File: config.mk
export PLATFORM = ihp-sg13g2
export DESIGN_NAME = mem_initiator
export DESIGN_NICKNAME = d
export VERILOG_FILES = /design/src/rtl/mem_bus_pkg.sv /design/src/rtl/mem_dir_check.sv /design/src/rtl/mem_initiator.sv
export SDC_FILE = /design/constraint.sdc
export NUM_CORES = 1
export LEC_CHECK = 0
export BUFFER_PORTS_ARGS = -buffer_cell sg13g2_buf_2
export CAP_MARGIN = 40
export CORE_ASPECT_RATIO = 0.5
export CORE_MARGIN = 25
export CORE_UTILIZATION = 55
export CTS_CLUSTER_SIZE = 7
export DETAILED_ROUTE_END_ITERATION = 10
export GPL_TIMING_DRIVEN = 0
export PLACE_DENSITY = 0.82
export SLEW_MARGIN = 10
export SYNTH_ARGS = -nofsm -noshare
export SYNTH_HDL_FRONTEND = slang
export SYNTH_SLANG_ARGS = --single-unit
File: constraint.sdc
create_clock -name clk -period 2.4 [get_ports clk]
set_input_delay 0.48 -clock clk [delete_from_list [all_inputs] [get_ports clk]]
set_output_delay 0.48 -clock clk [all_outputs]
set_load 0.01 [all_outputs]
File: src/rtl/mem_bus_pkg.sv
// Shared definitions for the word-register memory port: op codes, register map,
// initiator state encoding and strobe idle level.
package mem_bus_pkg;
  localparam int DATA_W = 32;

  localparam logic [31:0] BASE = 32'h1000_0000;
  localparam int unsigned NREG = 3;

  localparam logic STROBE_IDLE = 1'b1;

  typedef enum logic [1:0] {
    OP_RD  = 2'b00,
    OP_WR  = 2'b01,
    OP_RAW = 2'b10,
    OP_RSV = 2'b11
  } op_e;

  typedef enum logic [2:0] {
    S_IDLE,
    S_RD,
    S_RWAIT,
    S_WR,
    S_DONE
  } state_e;
endpackage

File: src/rtl/mem_dir_check.sv
// Combinational address-valid decode for the register window; shared by the
// initiator and the responder so both sides agree on what is addressable.
module mem_dir_check
  import mem_bus_pkg::*;
(
  input  logic [31:0] addr,
  output logic        ok
);
  logic [31:0] off;
  logic [31:0] idx;

  always_comb begin
    off = addr - BASE;
    idx = off >> 2;
    // Unsigned wrap makes addresses below BASE land far above NREG.
    ok  = (addr[1:0] == 2'b00) && (idx < NREG);
  end
endmodule

File: src/rtl/mem_initiator.sv
// Single-command bus initiator: read, write and read-add-write toward the
// memory responder with active-low strobes; bad addresses fail locally.
module mem_initiator
  import mem_bus_pkg::*;
(
  input  logic              clk,
  input  logic              rst,
  input  logic              start,
  input  logic [1:0]        op,
  input  logic [31:0]       addr,
  input  logic [DATA_W-1:0] wdata,
  output logic              busy,
  output logic              done,
  output logic              err,
  output logic [DATA_W-1:0] rdata,
  output logic              Mem_rd,
  output logic              Mem_wr,
  output logic [31:0]       Dir_Mem,
  output logic [DATA_W-1:0] Dato_Mem_out,
  input  logic [DATA_W-1:0] Dato_Mem_in
);
  state_e            state;
  state_e            state_nxt;
  op_e               op_q;
  logic [DATA_W-1:0] wdata_q;
  logic [31:0]       dir_q;
  logic [DATA_W-1:0] dout_q;
  logic [DATA_W-1:0] rdata_q;
  logic              err_q;
  logic              addr_ok;
  logic              bad_cmd;

  mem_dir_check u_dir_check (
    .addr (addr),
    .ok   (addr_ok)
  );

  assign bad_cmd = !addr_ok || (op == OP_RSV);

  always_ff @(posedge clk) begin
    if (rst) state <= S_IDLE;
    else     state <= state_nxt;
  end

  always_comb begin
    state_nxt = state;
    unique case (state)
      S_IDLE: begin
        if (start) begin
          if (bad_cmd)           state_nxt = S_DONE;
          else if (op == OP_WR)  state_nxt = S_WR;
          else                   state_nxt = S_RD;
        end
      end
      S_RD:    state_nxt = S_RWAIT;
      S_RWAIT: state_nxt = (op_q == OP_RAW) ? S_WR : S_DONE;
      S_WR:    state_nxt = S_DONE;
      S_DONE:  state_nxt = S_IDLE;
      default: state_nxt = S_IDLE;
    endcase
  end

  // Outputs depend only on registered state and data, never on inputs.
  always_comb begin
    Mem_rd       = (state == S_RD) ? ~STROBE_IDLE : STROBE_IDLE;
    Mem_wr       = (state == S_WR) ? ~STROBE_IDLE : STROBE_IDLE;
    busy         = (state != S_IDLE);
    done         = (state == S_DONE);
    err          = err_q;
    rdata        = rdata_q;
    Dir_Mem      = dir_q;
    Dato_Mem_out = dout_q;
  end

  // Command capture and read/modify datapath.
  always_ff @(posedge clk) begin
    if (rst) begin
      op_q    <= OP_RD;
      wdata_q <= '0;
      dir_q   <= '0;
      dout_q  <= '0;
      rdata_q <= '0;
      err_q   <= 1'b0;
    end else begin
      unique case (state)
        S_IDLE: begin
          if (start) begin
            op_q    <= op_e'(op);
            wdata_q <= wdata;
            dir_q   <= addr;
            err_q   <= bad_cmd;
            if (!bad_cmd && (op == OP_WR)) dout_q <= wdata;
          end
        end
        S_RWAIT: begin
          rdata_q <= Dato_Mem_in;
          if (op_q == OP_RAW) dout_q <= Dato_Mem_in + wdata_q;
        end
        default: ;
      endcase
    end
  end
endmodule
==> impl_metrics.yaml, run 1 <==
routing:
  wire_per_inst_microns: 28.99
  final_antenna_net_count: 0
  drt_pass1_iterations: 5
  drtIter0Drc: 736
  drt-total-wl_microns: 40580
  via_count: 8278
  via_per_inst: 5.913
  drc: 0
hold_path:
  hp-class: "flip-flop to flip-flop"
  min_from: "Dato_Mem_out[15]"
  whs_endpoint: "Dato_Mem_out[15]"
  holdPathStages: 2
run_status:
  status: "finished, violations left"
  violations: "fanout limit"
sta:
  setup_viol: 0
  finalHoldViolCount: 0
  whs_ps: 279.8
  worst_slew_pin_slew_ps: 373.4
  period_minus_slack_ps: 2293
  max_freq_ghz: 0.4361
  maxSlewHeadroom_pct: 85.11
  finClkSkew_ps: 12.69
  drv_fanout: 1
  finalCritPeriodShare_pct: 95.54
  slew_viol_final: 0
yosys:
  synth_top_area_cell: "dfrbpq_1"
  synth_area_per_cell_sq_um: 14.41
  synth_warnings: 1
  syn_inst: 975
  synthesis.area_sq_mm: 0.01405
  synth.distinct_cells: 32
  synthFlopType: "dfrbpq_1"
  ys_seq_area_share_pct: 46.73
  synth_area_leaders: "dfrbpq_1 (47%), nand2_1 (14%), a21oi_1 (9.5%)"
  ys_ff_latch: 134
  synth_top_area_share_pct: 46.73
critical_path:
  cp.arrival_ps: 2530
  rrSetupSlack_ps: 200
  cp-start-kind: "primary input"
  r2r_cells: 13
  critPathKind: "primary input to flip-flop"
  cp_data_required_time_ps: 2640
  regToRegEndpoint: "Dato_Mem_out[24]"
  r2r_start: "wdata_q[0]"
  worstPathMaxFanout: 6
  end_kind: "flip-flop"
power:
  vdd_ir_drop_max_v: 0.01183
  power_density_mw_per_mm2: 349.5
  power_leakage_nw: 498.7
  p_total_mw: 6.509
placed_design:
  placed_area_sq_mm: 0.01705
  io_buffers: 185
  placed_cells: 1342
  hpwl_microns: 31960
  gp_congestion: 0.5633
floorplanning:
  rows: 29
  nWellTaps: 0
  fp.dieW_microns: 276.0
  fp.coreArea_sq_mm: 0.02468
  die_h_microns: 163.0
  start_util_pct: 56.92
  die_area_sq_mm: 0.04499
  io_pins: 202
global_route:
  grt_start_max_net_pins: 17
  metal4_usage_pct: 0.4780
  overflow: 0
  grt_pass1_wl_microns: 60210
  grt_use_metal3_pct: 17.44
  grt_antenna_before_repair: 0
  grt-busiest-layer: "Metal2"
  grt_util_metal2_pct: 30.36
  grtUsageTotal_pct: 11.72
  grt_pass1_vias: 8167
cells_and_area:
  layout.area.seq_sq_mm: 0.006565
  final_common_cell: "nand2_1"
  fin_cells: 1400
  syn2layout_area_growth_pct: 32.59
  drive_gt1_share_pct: 18.00
  multiInputGateArea_sq_mm: 0.006692
  finalInstanceArea_sq_mm: 0.01862
  fill_cells: 1120
  nets: 1497
  final_cell_mix: "nand2_1 (264), buf_2 (190), a21oi_1 (146)"
  diodes: 0
  final_util_pct: 75.47
clock_network:
  cts_tree: "built"
  cts.path.max_buffers: 3
  cts_hold_buf: 0
  cts_sinks: 134
  clk_pin_slew_ps: 20
  cts_htree_levels: 5
  ctsRootBufferMaster: "buf_8"
  insertion_delay_ps: 370
  cts_buffers: 49
run:
  drv_cap: 0
==> flip-flops by register name, summed over array words and instances (netlist names) <==
name / count
err: 1
wdata_q: 32
state: 3
op_q: 2
Dato_Mem_out: 32
rdata: 32
Dir_Mem: 32
==> cell type report <==
cell class / instances / share of cell area (%)
Timing Repair Buffer: 237 / 11.06
Sequential cell: 134 / 35.25
Buffer: 88 / 3.799
Tie cell: 134 / 5.222
Clock buffer: 49 / 8.076
Multi-Input combinational cell: 735 / 35.93
Clock inverter: 6 / 0.1754
Inverter: 17 / 0.4968
==> cell usage after synthesis, types with 2 or more instances <==
master and number:
a21o_1 14, a21oi_1 147, a221oi_1 11, a22oi_1 10, and2_1 20, and3_1 7
buf_1 80, buf_2 3, buf_4 2, buf_8 3, dfrbpq_1 134, inv_1 17
mux2_1 3, nand2_1 265, nand2b_1 8, nand3_1 12, nand4_1 12, nor2_1 47
nor2b_1 7, nor3_1 21, nor3_2 3, nor4_1 10, o21ai_1 61, or2_1 16
or3_1 4, xnor2_1 33, xor2_1 20
==> cell families (layout without fill, tap and decap cells) <==
logic type	Yosys count	in the layout	synth area share (%)
AO/OA/AOI/OAI	244	244	16.71
XOR/XNOR	53	53	5.477
buffers and inverters	105	397	5.696
flip-flops	134	134	46.73
multiplexers	3	3	0.3875
other	1	134	0.05167
AND/OR/NAND/NOR	435	435	24.94
==> how the worst max path moves through the flow <==
stage                               from                to  slack (ps)
after floorplan           Dato_Mem_in[2]  Dato_Mem_out[18]         340
after global placement          addr[13]  Dato_Mem_out[31]        -160
after detailed placement        addr[13]  Dato_Mem_out[26]        -280
after CTS                       addr[13]  Dato_Mem_out[26]          30
after global routing            addr[10]  Dato_Mem_out[26]         -20
final                           addr[10]  Dato_Mem_out[31]         110
==> power by group <==
group | total [mW] | switching, mW | internal, mW
logic | 0.526 | 0.326 | 0.201
clock network | 2.85 | 0.864 | 1.98
registers | 3.14 | 0.0280 | 3.11
==> what timing repair did <==
action,CTS,global route
setup buffers,0,3
gates resized for setup,0,5
setup endpoints to repair,0,17
==> per-stage QoR <==
| stage | TNS [ps] | worst slack (ps) |
|---|---|---|
| floorplan | 0 | 342.5 |
| global placement | -604.8 | -158.2 |
| detailed placement | -4092 | -281.2 |
| CTS | 0 | 29.89 |
| global route | -19.64 | -16.84 |
| finish | 0 | 107.0 |
==> critical path, cell delays in order <==
cell     delay (ps)
buf_2            70
nor4_1          200
nand4_1         220
nor3_2          220
nand4_1         260
a21o_1          220
nor2_1          290
nand2_2         260
nor3_1          170
o21ai_1         100
nand4_1          50
==> per-layer routing <==
metal	vias up	wire, microns
Metal1	4073	-
Metal4	18	2646
Metal3	395	16720
Metal5	-	236
Metal2	3792	20980
Note: power is estimated with default switching activity, not from simulation.
==> inputs of run 2 (changes only) <==
CORE_UTILIZATION = 50   (was 55)
PLACE_DENSITY = 0.79   (was 0.82)
clock period = 2.1 ns   (was 2.4 ns; I/O delays follow)
==> run 2 against run 1 <==
- total power up 14%
- final cell count up 0.64%
- critical endpoint is now Dato_Mem_out[25]
- the flow still finishes with violations (fanout limit)
- clock-buffer cell count unchanged
- sequential share of layout area down 0.21 points
- critical path type is now flip-flop to flip-flop
- clock power up 14%
- largest cell class unchanged
==> impl_metrics.yaml, run 2 (same netlist as run 1, synthesis figures left out) <==
floorplanning:
  die_area_sq_mm: 0.04837
  fp.coreArea_sq_mm: 0.02678
  die_h_microns: 168.5
  io_pins: 202
  nWellTaps: 0
  fp.dieW_microns: 287.0
  start_util_pct: 52.45
  rows: 30
global_route:
  grt_start_max_net_pins: 17
  overflow: 0
  grtUsageTotal_pct: 10.80
  grt_pass1_wl_microns: 59780
  grt_pass1_vias: 8243
  grt_antenna_before_repair: 0
power:
  p_total_mw: 7.447
  power_density_mw_per_mm2: 397.2
  vdd_ir_drop_max_v: 0.008469
  power_leakage_nw: 619.7
clock_network:
  cts.path.max_buffers: 3
  cts_tree: "built"
  cts_htree_levels: 5
  clk_pin_slew_ps: 30
  insertion_delay_ps: 370
  ctsRootBufferMaster: "buf_8"
  cts_hold_buf: 0
  cts_buffers: 49
  cts_sinks: 134
critical_path:
  worstPathMaxFanout: 6
  cp_data_required_time_ps: 2330
  r2r_start: "wdata_q[2]"
  critPathKind: "flip-flop to flip-flop"
  cp.arrival_ps: 2230
  cp-start-kind: "flip-flop"
  startpoint: "wdata_q[2]"
  end_kind: "flip-flop"
cells_and_area:
  drive_gt1_share_pct: 19.23
  layout.area.seq_sq_mm: 0.006570
  final_common_cell: "nand2_1"
  multiInputGateArea_sq_mm: 0.006726
  fill_cells: 1310
  nets: 1506
  final_cell_mix: "nand2_1 (264), buf_2 (197), a21oi_1 (143)"
  diodes: 0
  syn2layout_area_growth_pct: 33.48
sta:
  max_freq_ghz: 0.4993
  finClkSkew_ps: 9.663
  worst_slew_pin_slew_ps: 336.3
  maxSlewHeadroom_pct: 86.59
  slew_viol_final: 0
  period_minus_slack_ps: 2003
  finalHoldViolCount: 0
  layout_setup_ws_ps: 97.20
  finalCritPeriodShare_pct: 95.37
  setup_viol: 0
  drv_fanout: 1
placed_design:
  hpwl_microns: 31460
  io_buffers: 185
  gp_congestion: 0.5534
  pre_cts_slack_ps: -490.2
routing:
  final_antenna_net_count: 0
  drt_pass1_iterations: 5
  via_count: 8331
  wire_per_inst_microns: 28.45
  drc: 0
  drt-total-wl_microns: 40090
  metal4_length_microns: 2163
  via_per_inst: 5.913
  wl_metal3_microns: 16720
  drtIter0Drc: 753
  wl_metal2_microns: 21190
hold_path:
  min_from: "wdata[17]"
  hp-class: "primary input to flip-flop"
run:
  drv_cap: 0
run_status:
  status: "finished, violations left"
  violations: "fanout limit"
-- run 2: final cells by class --
| type | instances | share of cell area (%) |
|---|---|---|
| multi-input cells | 735 | 35.87 |
| plain buffers | 87 | 3.697 |
| clock buffers | 49 | 8.022 |
| repair buffers | 247 | 11.52 |
| flip-flops and latches | 134 | 35.04 |
| tie cells | 134 | 5.187 |
| clock inverters | 6 | 0.1742 |
| inverters | 17 | 0.4935 |
-- run 2: metal layers --
| layer | track usage (%) | vias up | part of all wire, % |
|---|---|---|---|
| Metal2 | 27.68 | 3886 | 53 |
| Metal5 | 0.06432 | - | 0.065 |
| Metal3 | 16.20 | 345 | 42 |
| Metal1 | - | 4095 | - |
| Metal4 | 0.4987 | 5 | 5.4 |
-- run 2: worst paths after layout --
check	slack, ps	end	cells past startpoint
min	230	wdata_q[17]	3
max	100	Dato_Mem_out[25]	15
min reg2reg	280	Dato_Mem_out[15]	2
max reg2reg	100	Dato_Mem_out[25]	15
-- run 2: power by group --
| group | switching (mW) | internal (mW) | total [mW] |
|---|---|---|---|
| registers | 0.0315 | 3.55 | 3.59 |
| clock network | 0.995 | 2.26 | 3.26 |
| logic | 0.369 | 0.233 | 0.602 |
| total | 1.39 | 6.05 | 7.45 |
-- run 2: timing repair --
item                                    in CTS  in global routing
setup buffers                                1                 14
pin swaps                                    1                 23
endpoints found under the setup margin      17                 35
resized for setup                            4                 20
-- run 2: critical path: stages (launching register included) --
cell and delay (ps):
dfrbpq_2 180, buf_8 80, or2_1 120, a21oi_2 80, a221oi_1 100, buf_2 110, a21o_2 140, buf_8 80
a221oi_1 240, buf_4 190, o21ai_1 100, nand4_1 80, buf_4 110, a21o_1 80, nand4_1 120, o21ai_1 60
-- run 2: through the flow --
stage                     cells  TNS, ps  instance area (sq um)  util (%)  hold slack (ps)
after floorplan            1108        0                  15010         -            275.5
after global placement     1293    -7638                  16690     62.32            273.3
after detailed placement   1342   -10340                  17050     63.65            279.6
after CTS                  1398        0                  18610     69.48            206.5
after global routing       1409   -24.52                  18750     70.01            205.9
final                      1409        0                  18750     70.01            228.8
==> inputs of run 3 (changes only) <==
ABC_AREA = 1   (was unset)
CORE_UTILIZATION = 49   (was 50)
PLACE_DENSITY = 0.78   (was 0.79)
==> run 3 against run 2 <==
- the run ends with fanout limit, setup timing unresolved
- clock-buffer cell count did not move
- non-clock buffer count increased by 54
- critical endpoint is now Dato_Mem_out[21]
- maximum frequency down 22%
- first-iteration DRC count is 4.2% higher
- flip-flop and latch count stayed put
- cell area decreased by 1.1%
- highest routed layer unchanged
- via count is 0.32% lower
- clock skew up 10 ps
- largest power group unchanged
==> impl_metrics.yaml, run 3 <==
power:
  p_total_mw: 7.615
  vdd_ir_drop_max_v: 0.01191
  power_leakage_nw: 605.9
  power_density_mw_per_mm2: 410.7
routing:
  drc: 0
  wire_per_inst_microns: 28.46
  drt-total-wl_microns: 40810
  drt_pass1_iterations: 5
  drtIter0Drc: 785
  via_count: 8304
  via_per_inst: 5.791
  final_antenna_net_count: 0
cells_and_area:
  final_common_cell: "buf_2"
  fin_cells: 1434
  finalInstanceArea_sq_mm: 0.01854
  diodes: 0
  nets: 1531
  syn2layout_area_growth_pct: 42.05
  final_cell_mix: "buf_2 (210), buf_1 (173), a21oi_1 (155)"
  drive_gt1_share_pct: 22.38
  fill_cells: 1204
sta:
  finalHoldViolCount: 0
  setup_viol: 16
  drv_fanout: 1
  rsz0062_at_grt: "yes"
  slew_viol_final: 0
  finalCritPeriodShare_pct: 122.9
  layout_setup_ws_ps: -480.0
  max_freq_ghz: 0.3876
  final.setup.tns_ps: -4542
  period_minus_slack_ps: 2580
  maxSlewHeadroom_pct: 88.51
  finClkSkew_ps: 19.64
  worst_slew_pin_slew_ps: 288.1
floorplanning:
  rows: 30
  io_pins: 202
  die_area_sq_mm: 0.04644
  fp.dieW_microns: 280.8
  start_util_pct: 50.06
  fp.coreArea_sq_mm: 0.02607
  die_h_microns: 165.4
  nWellTaps: 0
global_route:
  grt_start_max_net_pins: 17
  grtUsageTotal_pct: 11.97
  grt_pass1_vias: 8634
  overflow: 0
  grt_antenna_before_repair: 0
  grt_pass1_wl_microns: 63060
clock_network:
  cts_buffers: 49
  cts_htree_levels: 5
  cts.path.max_buffers: 3
  insertion_delay_ps: 380
  ctsRootBufferMaster: "buf_8"
  cts_tree: "built"
  clk_pin_slew_ps: 30
  cts_hold_buf: 0
  cts_sinks: 134
yosys:
  synth_warnings: 1
  syn_inst: 907
  synth_area_per_cell_sq_um: 14.39
  synth_top_area_cell: "dfrbpq_1"
  synth_area_leaders: "dfrbpq_1 (50%), a21oi_1 (11%), o21ai_1 (10%)"
  ys_seq_area_share_pct: 50.30
  synthFlopType: "dfrbpq_1"
  synthesis.area_sq_mm: 0.01305
  synth.distinct_cells: 28
  yosysMostFrequentCell: "a21oi_1"
  synth_commonest_cells: "a21oi_1 (163), o21ai_1 (148), inv_1 (136)"
  ys_ff_latch: 134
  synth_top_area_share_pct: 50.30
hold_path:
  hp-class: "primary input to flip-flop"
critical_path:
  cp.arrival_ps: 2830
  path_buf_inv: 0
  cp-start-kind: "flip-flop"
  critPathKind: "flip-flop to flip-flop"
  worstPathMaxFanout: 3
  end_kind: "flip-flop"
  crit_slowest_cell: "dfrbpq_2"
  critPathTopFamily: "simple AND/OR/NAND/NOR gates"
  cp_slowest_stage_delay_ps: 210
  cp_data_required_time_ps: 2350
run_status:
  violations: "fanout limit, setup timing"
  status: "finished, violations left"
run:
  drv_cap: 0
placed_design:
  placed_area_sq_mm: 0.01618
  gp_congestion: 0.5497
  io_buffers: 200
  hpwl_microns: 28890
  placed_cells: 1287
run 3: cell types whose count changed after synthesis, moves of 20 or more:
cell and delta:
inv_1 +119, nand2_2 +28, o21ai_1 +87, buf_1 -32, xnor2_1 -20, nand2_1 -168
run 3: final timing paths:
| path | start | end | slack, ps | cells past startpoint |
|---|---|---|---|---|
| worst max-delay path | wdata_q[1] | Dato_Mem_out[21] | -480 | 28 |
| worst min-delay path | wdata[9] | wdata_q[9] | 220 | 3 |
| worst min register to register | rdata[25] | rdata[25] | 280 | 2 |
| worst max register to register | wdata_q[1] | Dato_Mem_out[21] | -480 | 28 |
run 3: logic make-up after synthesis:
family                 after synthesis  share of synthesized area (%)
other                                1                        0.05561
AO/OA/AOI/OAI                      326                          23.12
AND/OR/NAND/NOR                    234                          15.07
XOR/XNOR                            27                          3.003
buffers and inverters              185                          8.453
flip-flops                         134                          50.30
run 3: per-layer routing:
layer | up-vias | wire (microns) | global-route usage (%)
Metal1 | 3991 | - | -
Metal2 | 3781 | 21230 | 31.79
Metal3 | 530 | 15290 | 15.69
Metal4 | 2 | 4290 | 2.980
Metal5 | - | 9 | 0
run 3: repair_timing:
item / in CTS / in global routing
gates resized for setup: 8 / 30
setup buffers: 209 / 20
endpoints found under the setup margin: 13 / 31
pin swaps: 17 / 30
run 3: power breakdown:
part	switching [mW]	internal (mW)	total (mW)
Sequential	0.0420	3.59	3.63
Combinational	0.444	0.300	0.745
Clock	0.978	2.26	3.24
Total	1.46	6.15	7.61
run 3: tightest hold or removal path: stages:
cell and delay [ps]:
buf_2 60, inv_1 30, a21oi_1 50
run 3: area by class of cell:
| cell class | instances | area (sq um) | share of cell area [%] |
|---|---|---|---|
| sequential | 134 | 6568 | 35.43 |
| multi-input combinational | 587 | 5449 | 29.39 |
| timing repair buffer | 339 | 2907 | 15.68 |
| clock buffer | 49 | 1504 | 8.113 |
| tie | 134 | 972.5 | 5.246 |
| inverter | 136 | 743.9 | 4.013 |
| buffer | 49 | 362.9 | 1.957 |
| clock inverter | 6 | 32.66 | 0.1762 |
run 3: through the flow:
| stage | utilization [%] | hold WS, ps | setup slack [ps] |
|---|---|---|---|
| final | 71.11 | 219.2 | -480.0 |
| after global routing | 71.11 | 170.9 | -643.5 |
| after CTS | 73.38 | 205.1 | -331.4 |
| after detailed placement | 62.05 | 278.7 | -788.6 |
| after global placement | 60.74 | 274.5 | -692.2 |
| after floorplan | - | 279.1 | -363.6 |
